`src/rtl/rec_digit_collector.sv`:
```
// -----------------------------------------------------------------------------
// rec_digit_collector
//
// Collects redundant digits arriving serially (MSB first, one per handshake)
// and presents a complete parallel digit vector (S1, S0) to the 17-digit
// redundant prefix network. It is double-buffered: the shift register builds
// frame N+1 while the output register holds frame N.
//
// Optional feature macro: REC_CODE_CHECK_EN
//   defined   : code {d1,d0} = 2'b11 is illegal. It is stored as 2'b00 and
//               flags the frame through vec_err.
//   undefined : all codes pass unchanged and vec_err stays 0.
//
// Parameters
//   NDIG : digits per full frame (the width of S1/S0)
//   LW   : width of vec_len and of the digit counter (2**LW > NDIG)
//
// Ports
//   clk        : single clock, rising edge
//   rst        : asynchronous active-high reset
//   d_valid    : input digit valid
//   d_ready    : collector accepts a digit this cycle
//   d1, d0     : digit code bits (d1 -> S1 plane, d0 -> S0 plane)
//   d_last     : final digit of a (possibly short) frame
//   vec_valid  : output vector valid
//   vec_ready  : downstream consumes the vector
//   S1, S0     : digit planes; index 0 = last digit received
//   vec_len    : number of digits in the presented frame (1..NDIG)
//   vec_err    : presented frame contained an illegal code
// -----------------------------------------------------------------------------
module rec_digit_collector #(
    parameter int NDIG = 17,
    parameter int LW   = 5
) (
    input  logic            clk,
    input  logic            rst,
    input  logic            d_valid,
    output logic            d_ready,
    input  logic            d1,
    input  logic            d0,
    input  logic            d_last,
    output logic            vec_valid,
    input  logic            vec_ready,
    output logic [NDIG-1:0] S1,
    output logic [NDIG-1:0] S0,
    output logic [LW-1:0]   vec_len,
    output logic            vec_err
);

    typedef enum logic {COLLECT, HOLD} state_t;

    state_t          state;
    logic [NDIG-1:0] sh1;
    logic [NDIG-1:0] sh0;
    logic [LW-1:0]   cnt;
    logic [LW-1:0]   hold_len;
    logic            frame_err;

    logic            illegal;
    logic [1:0]      code;
    logic            accept;
    logic            complete;
    logic            out_free;
    logic [NDIG-1:0] nxt1;
    logic [NDIG-1:0] nxt0;
    logic [LW-1:0]   nxt_len;
    logic            nxt_err;

    // An illegal code enters the shift register as a zero digit.
    function automatic logic [1:0] sanitize_code(input logic c1, input logic c0,
                                                 input logic bad);
        return bad ? 2'b00 : {c1, c0};
    endfunction

`ifdef REC_CODE_CHECK_EN
    assign illegal = d1 & d0;
`else
    assign illegal = 1'b0;
`endif

    assign code     = sanitize_code(d1, d0, illegal);

    // Held low during reset so nothing is accepted while state is forced.
    assign d_ready  = (state == COLLECT) && !rst;
    assign accept   = d_valid && d_ready;
    assign complete = accept && (d_last || (cnt == LW'(NDIG - 1)));

    // The output register can take a new frame if it is empty or is being
    // drained on this same edge (no bubble between frames).
    assign out_free = !vec_valid || vec_ready;

    // Shifting left from a zeroed register right-aligns short frames.
    assign nxt1     = {sh1[NDIG-2:0], code[1]};
    assign nxt0     = {sh0[NDIG-2:0], code[0]};
    assign nxt_len  = cnt + LW'(1);
    assign nxt_err  = frame_err | illegal;

    always_ff @(posedge clk or posedge rst) begin
        if (rst) begin
            state     <= COLLECT;
            sh1       <= '0;
            sh0       <= '0;
            cnt       <= '0;
            hold_len  <= '0;
            frame_err <= 1'b0;
            S1        <= '0;
            S0        <= '0;
            vec_len   <= '0;
            vec_err   <= 1'b0;
            vec_valid <= 1'b0;
        end else begin
            case (state)
                COLLECT: begin
                    // Drain; overridden below when a frame lands on this edge.
                    if (vec_valid && vec_ready) begin
                        vec_valid <= 1'b0;
                    end
                    if (accept) begin
                        if (complete) begin
                            cnt <= '0;
                            if (out_free) begin
                                S1        <= nxt1;
                                S0        <= nxt0;
                                vec_len   <= nxt_len;
                                vec_err   <= nxt_err;
                                vec_valid <= 1'b1;
                                sh1       <= '0;
                                sh0       <= '0;
                                frame_err <= 1'b0;
                            end else begin
                                // Park the finished frame in the shift register.
                                sh1       <= nxt1;
                                sh0       <= nxt0;
                                hold_len  <= nxt_len;
                                frame_err <= nxt_err;
                                state     <= HOLD;
                            end
                        end else begin
                            sh1       <= nxt1;
                            sh0       <= nxt0;
                            cnt       <= nxt_len;
                            frame_err <= nxt_err;
                        end
                    end
                end

                HOLD: begin
                    // vec_valid is necessarily 1 here and stays 1.
                    if (vec_ready) begin
                        S1        <= sh1;
                        S0        <= sh0;
                        vec_len   <= hold_len;
                        vec_err   <= frame_err;
                        sh1       <= '0;
                        sh0       <= '0;
                        frame_err <= 1'b0;
                        state     <= COLLECT;
                    end
                end

                default: begin
                    state <= COLLECT;
                end
            endcase
        end
    end

endmodule

```
`config.mk`:
```
export PLATFORM = ihp-sg13g2
export DESIGN_NAME = rec_digit_collector
export DESIGN_NICKNAME = d
export VERILOG_FILES = /design/src/rtl/rec_digit_collector.sv
export SDC_FILE = /design/constraint.sdc
export NUM_CORES = 1
export LEC_CHECK = 0
export BUFFER_PORTS_ARGS = -buffer_cell sg13g2_buf_2
export CAP_MARGIN = 20
export CORE_UTILIZATION = 45
export DETAILED_ROUTE_END_ITERATION = 16
export PLACE_DENSITY_LB_ADDON = 0.3
export SYNTH_ARGS = -nofsm -noshare
export SYNTH_HDL_FRONTEND = slang
export SYNTH_SLANG_ARGS = --single-unit
export TNS_END_PERCENT = 30
```
`constraint.sdc`:
```
create_clock -name clk -period 3.6 [get_ports clk]
set_clock_uncertainty 0.15 [all_clocks]
set_input_delay 0.36 -clock clk [delete_from_list [all_inputs] [get_ports clk]]
set_output_delay 0.36 -clock clk [all_outputs]
set_load 0.05 [all_outputs]
```
==> results of run 1 <==
-- cell type report --
class / instances / area, sq um / area share [%]
timing repair buffer: 104 / 840 / 9.85
multi-input combinational: 293 / 2770 / 32.4
sequential: 85 / 4160 / 48.8
inverter: 55 / 299 / 3.51
tie: 1 / 7.26 / 0.0851
clock buffer: 17 / 392 / 4.60
clock inverter: 11 / 59.9 / 0.702
-- registers in the layout (all words and copies together) (netlist names) --
register / cells
vec_valid: 1
vec_len: 5
hold_len: 5
cnt: 5
S1: 17
sh1: 17
state: 1
sh0: 17
S0: 17
-- cells in the final DEF, fill, tap and decap left out, drive strengths merged --
cell type    n
a21o         6
a21oi        1
a221oi       2
a22oi       18
and2         2
and3         2
and4        20
buf        121
dfrbpq      85
inv         66
mux2         5
nand2       69
nand2b       1
nand3        2
nand4        1
nor2        48
nor2b        2
nor3        22
nor4        24
o21ai       60
or2          3
or3          1
tielo        1
xnor2        2
xor2         2
-- layer usage --
metal / vias to the layer above / GRT usage (%) / share of wire (%)
Metal1: 1842 / - / -
Metal2: 1636 / 18.0 / 52
Metal3: 79 / 11.0 / 45
Metal4: 0 / 0.0986 / 2.9
Metal5: - / 0 / 0
-- worst max-delay path, delay by kind of cell, from the launching register on --
kind | cells | cell delay (ps)
buffers and inverters | 3 | 630
flip-flops | 1 | 250
AO/OA/AOI/OAI | 3 | 440
AND/OR/NAND/NOR | 1 | 220
-- metrics by stage --
step | area, sq um | hold slack [ps] | setup WS, ps
final | 8530 | 78.5 | 1790
after global routing | 8530 | 46.2 | 1660
after CTS | 8530 | 72.3 | 1790
after detailed placement | 8080 | 126 | 1810
after global placement | 8080 | 121 | 1820
after floorplan | 7690 | 112 | 1410
-- final timing paths --
| path | to | slack, ps | cells after the start |
|---|---|---|---|
| min in group asynchronous | hold_len[2] | 170 | 2 |
| setup reg to reg | sh1[14] | 1790 | 7 |
| hold / removal | sh1[0] | 80 | 3 |
| hold reg to reg | sh0[12] | 130 | 2 |
| max in group asynchronous | sh0[0] | 2150 | 6 |
| setup / recovery | sh1[14] | 1790 | 7 |
-- cells by family after synthesis --
kind of cell              Yosys count  share of synthesized area, %
and+or+nand+nor                   197                          22.8
xor gates and xnor gates            4                         0.755
DFF                                85                          54.2
AOI/OAI and AO/OA                  87                          11.2
buffers and inverters              92                          9.79
muxes                               5                          1.18
other                               1                        0.0944
-- power by group --
| part | total, W | internal [W] | switching [W] |
|---|---|---|---|
| Clock | 0.000591 | 0.000344 | 0.000246 |
| Combinational | 0.000431 | 0.000131 | 0.000300 |
| Sequential | 0.00151 | 0.00145 | 0.0000565 |
==> metrics.yaml, run 1 <==
critical_path:
  cp.arrival_ps: 1880
  criticalPathCategory: "reg -> reg"
  cp_max_fo: 8
  startpoint_type: "register"
  startpoint: "cnt[0]"
  slowest_stage: "dfrbpq_1"
  critPathCaptureType: "register"
  worstPathCellList: "nor4_2 > a21oi_2 > o21ai_1 > buf_1 > buf_1 > buf_1 > o21ai_1"
  crit_path_max_incr_delay_ps: 250
  crit_path_frequent_cell: "buf_1"
  regToRegStartpoint: "cnt[0]"
  worstPathRequired_ps: 3670
drt:
  drt_iter0_markers: 164
  ant_nets: 0
  route.metal4.wl_um: 400
  routedWlPerCell_um: 24.4
  drc: 0
  wl_metal2_um: 7190
  via_count: 3557
  wl_um: 13800
  metal3_wirelength_um: 6230
  first_pass_iters: 4
  vias_per_cell: 6.28
logic_synthesis:
  synth_cells: 471
  synthTopCellsByCount: "85 x dfrbpq_1, 69 x nand2_1, 60 x o21ai_1, 55 x inv_1, 47 x nor2_1"
  synth-seq-cells: 85
  synth.distinct_cells: 31
  ys_seq_area_share_pct: 54.2
  synthTopCellsByArea: "dfrbpq_1 54%, o21ai_1 7.1%, nand2_1 6.5%"
  syn_avg_cell_area_sq_um: 16.3
  synth_top_cell_area_share_pct: 54.2
  ys.flop_type: "dfrbpq_1"
  yosys_warnings: 1
  syn-cell-area_sq_um: 7690
  yosys.area.top_type: "dfrbpq_1"
  yosysMostFrequentCell: "dfrbpq_1"
  syn_nets: 478
timing:
  setup_viol: 0
  fin_crit_sh_pct: 50.3
  hold_viol: 0
  drv_fanout: 1
  relSlewSlack_pct: 85.6
  layout_min_cycle_time_ps: 1810
  worstMarginPinSlew_ps: 362
  fmax_mhz: 552
  setup_tns_ps: 0
  drv_slew: 0
  rsz0062_at_grt: "false"
global_routing:
  grt_pass1_wl_um: 22600
  grtUsageTotal_pct: 7.05
  antenna_found_initial: 0
  grt_max_degree: 17
  grt_pass1_vias: 3622
  grt_overflow: 0
die:
  taps: 0
  rows: 34
  io_pins: 49
  die-area_sq_um: 27500
  start_util_pct: 46.0
  die_h_um: 166
  core_sq_um: 16700
  die_w_um: 166
clock_network:
  cts.path.max_buffers: 2
  clk_latency_ps: 340
  cts_tree: "done"
  clock_sinks: 85
  cts_buffers: 17
  ctsHoldBuffers: 0
  htree_levels: 4
  cts_setup_buffers: 0
  clk_pin_slew_worst_paths_ps: 40
  post_cts_resized: 0
  cts_root_buf: "buf_4"
outcome:
  outcome: "complete, but fails checks"
  violations: "max-fanout violations"
worst_hold_path:
  min_path_type: "in -> reg"
  min_from: "d1"
power_and_ir_drop:
  vdd_drop_max_uv: 4340
  total_power_w: 0.00253
  p_leak_nw: 551
  power_density_nw_per_um2: 297
place:
  port_buffers: 47
  place_hpwl_um: 10500
  globalplace.congestion: 0.509
  dp_cells: 538
final_layout:
  instances_no_fill: 566
  n_fill_cell: 986
  final_util_pct: 51.0
  syn2layout_area_growth_pct: 10.9
  drive_gt1_share_pct: 12.0
  insertedDiodeCount: 0
  final_nets: 564
flow_run:
  maxCapViolCount: 0
Power figures use the tool's default switching activity.
==> run 2, diff against run 1 <==
- clock period: 3.6 -> 1.6 ns (I/O delays scaled with it)
==> metrics.yaml, run 2 (synthesis results as in run 1) <==
die:
  die_h_um: 166  # unchanged
  core_sq_um: 16700  # unchanged
  rows: 34  # unchanged
  die_w_um: 166  # unchanged
  die-area_sq_um: 27500  # unchanged
  start_util_pct: 46.0  # unchanged
  io_pins: 49  # unchanged
  taps: 0  # unchanged
place:
  place_hpwl_um: 10500  # +0.20%
  globalplace.congestion: 0.499  # -1.8%
  pre_cts_slack_ps: 110  # -1700 ps
  dpl_cell_area_sq_um: 8200  # +1.6%
  port_buffers: 47  # unchanged
global_routing:
  grt_max_degree: 17  # unchanged
  grtUsageTotal_pct: 7.25  # +0.20 points
  grt_overflow: 0  # unchanged
  grt_pass1_wl_um: 23500  # +4.0%
  grt_pass1_vias: 3768  # +4.0%
  antenna_found_initial: 0  # unchanged
final_layout:
  syn2layout_area_growth_pct: 14.1
  insertedDiodeCount: 0  # unchanged
  fin_area_sq_um: 8780  # +2.9%
  final_cell_mix: "85 x dfrbpq_1, 69 x nand2_1, 65 x inv_1, 60 x o21ai_1, 57 x buf_1"
  final_common_cell: "dfrbpq_1"
  drive_gt1_share_pct: 13.9  # +1.9 points
  final_nets: 582  # +3.2%
drt:
  wl_um: 14000  # +1.4%
  first_pass_iters: 4  # unchanged
  via_count: 3540  # -0.48%
  ant_nets: 0  # unchanged
  vias_per_cell: 6.06  # -3.5%
  drt_iter0_markers: 142  # -13%
  drc: 0  # unchanged
  routedWlPerCell_um: 24.0  # -1.7%
timing:
  worstMarginPinSlew_ps: 411  # +49.5 ps
  fmax_mhz: 693  # +25%
  hold_viol: 0  # unchanged
  drv_slew: 0  # unchanged
  layout_min_cycle_time_ps: 1440  # -367 ps
  setup_viol: 0  # unchanged
  relSlewSlack_pct: 83.6  # -2.0 points
  setup_tns_ps: 0  # unchanged
  rsz0062_at_grt: "false"
  whs_ps: 135  # +56.1 ps
  fin_crit_sh_pct: 90.2  # +40 points
  drv_fanout: 1  # unchanged
  setup_slack_ps: 157  # -1630 ps
critical_path:
  worstPathRequired_ps: 1660  # -2010 ps
  cp.arrival_ps: 1510  # -370 ps
  startpoint_type: "register"
  rrSetupSlack_ps: 160  # -1630 ps
  criticalPathCategory: "reg -> reg"
  cp_max_fo: 8  # unchanged
  critPathCaptureType: "register"
clock_network:
  htree_levels: 4  # unchanged
  cts.path.max_buffers: 2  # unchanged
  clock_sinks: 85  # unchanged
  cts_tree: "done"
  cts_buffers: 17  # unchanged
  clk_pin_slew_worst_paths_ps: 30  # about the same
  clk_latency_ps: 330  # about the same
  cts_root_buf: "buf_4"
flow_run:
  maxCapViolCount: 0  # unchanged
power_and_ir_drop:
  power_density_nw_per_um2: 652  # +120%
  vdd_drop_max_uv: 6930  # +60%
  p_leak_nw: 540  # -1.9%
outcome:
  violations: "max-fanout violations"
  outcome: "complete, but fails checks"
worst_hold_path:
  min_path_type: "reg -> reg"
[run 2: changes by cell type in the layout (fill, tap and decap cells not counted), sizes merged]
| cell | delta |
|---|---|
| buf | +12 |
| dlygate4sd3 | +6 |
[run 2: critical path, cell delays in order, from the launching register on]
cell and delay, ps:
dfrbpq_1 250, nor4_2 200, a21o_1 190, buf_2 140, buf_1 160, and4_1 190, nor4_1 50
[run 2: final cells by class]
type	instances	area, sq um
sequential	85	4160
clock inverter	11	59.9
timing repair buffer	122	1090
tie	1	7.26
inverter	55	301
fill	960	7940
multi-input combinational	293	2770
clock buffer	17	392
[run 2: metrics by stage]
stage	power, W	utilization, %	instances
detailed placement	0.00442	49.1	549
global route	0.00597	52.5	584
floorplan	0.00412	-	471
CTS	0.00578	52.3	583
global placement	0.00440	49.1	549
finish	0.00572	52.5	584
[run 2: power breakdown]
group	switching [W]	internal, W	total (W)
Clock	0.000564	0.000774	0.00134
Sequential	0.000125	0.00327	0.00339
Combinational	0.000676	0.000317	0.000993
Total	0.00137	0.00436	0.00572
[run 2: path summary, 6_finish.rpt]
path | startpoint | end | cells after the start
setup / recovery | cnt[0] | S0[1] | 6
hold / removal | sh0[14] | sh0[14] | 2
setup reg to reg | cnt[0] | S0[1] | 6
hold reg to reg | sh0[14] | sh0[14] | 2
max in group asynchronous | rst | S0[0] | 5
min in group asynchronous | rst | S0[12] | 3
[run 2: timing repair]
action | 4_1_cts | 5_1_grt
setup buffers | 0 | 1
hold buffers | 6 | 0
endpoints found under the setup margin | 0 | 14
endpoints found under the hold margin | 11 | 0
resized for setup | 0 | 1
[run 2: routing by layer]
layer | up-vias | GRT usage, % | wire [um]
Metal1 | 1877 | - | -
Metal2 | 1604 | 18.3 | 7440
Metal3 | 55 | 11.4 | 6280
Metal4 | 4 | 0 | 288
Metal5 | - | 0 | 24
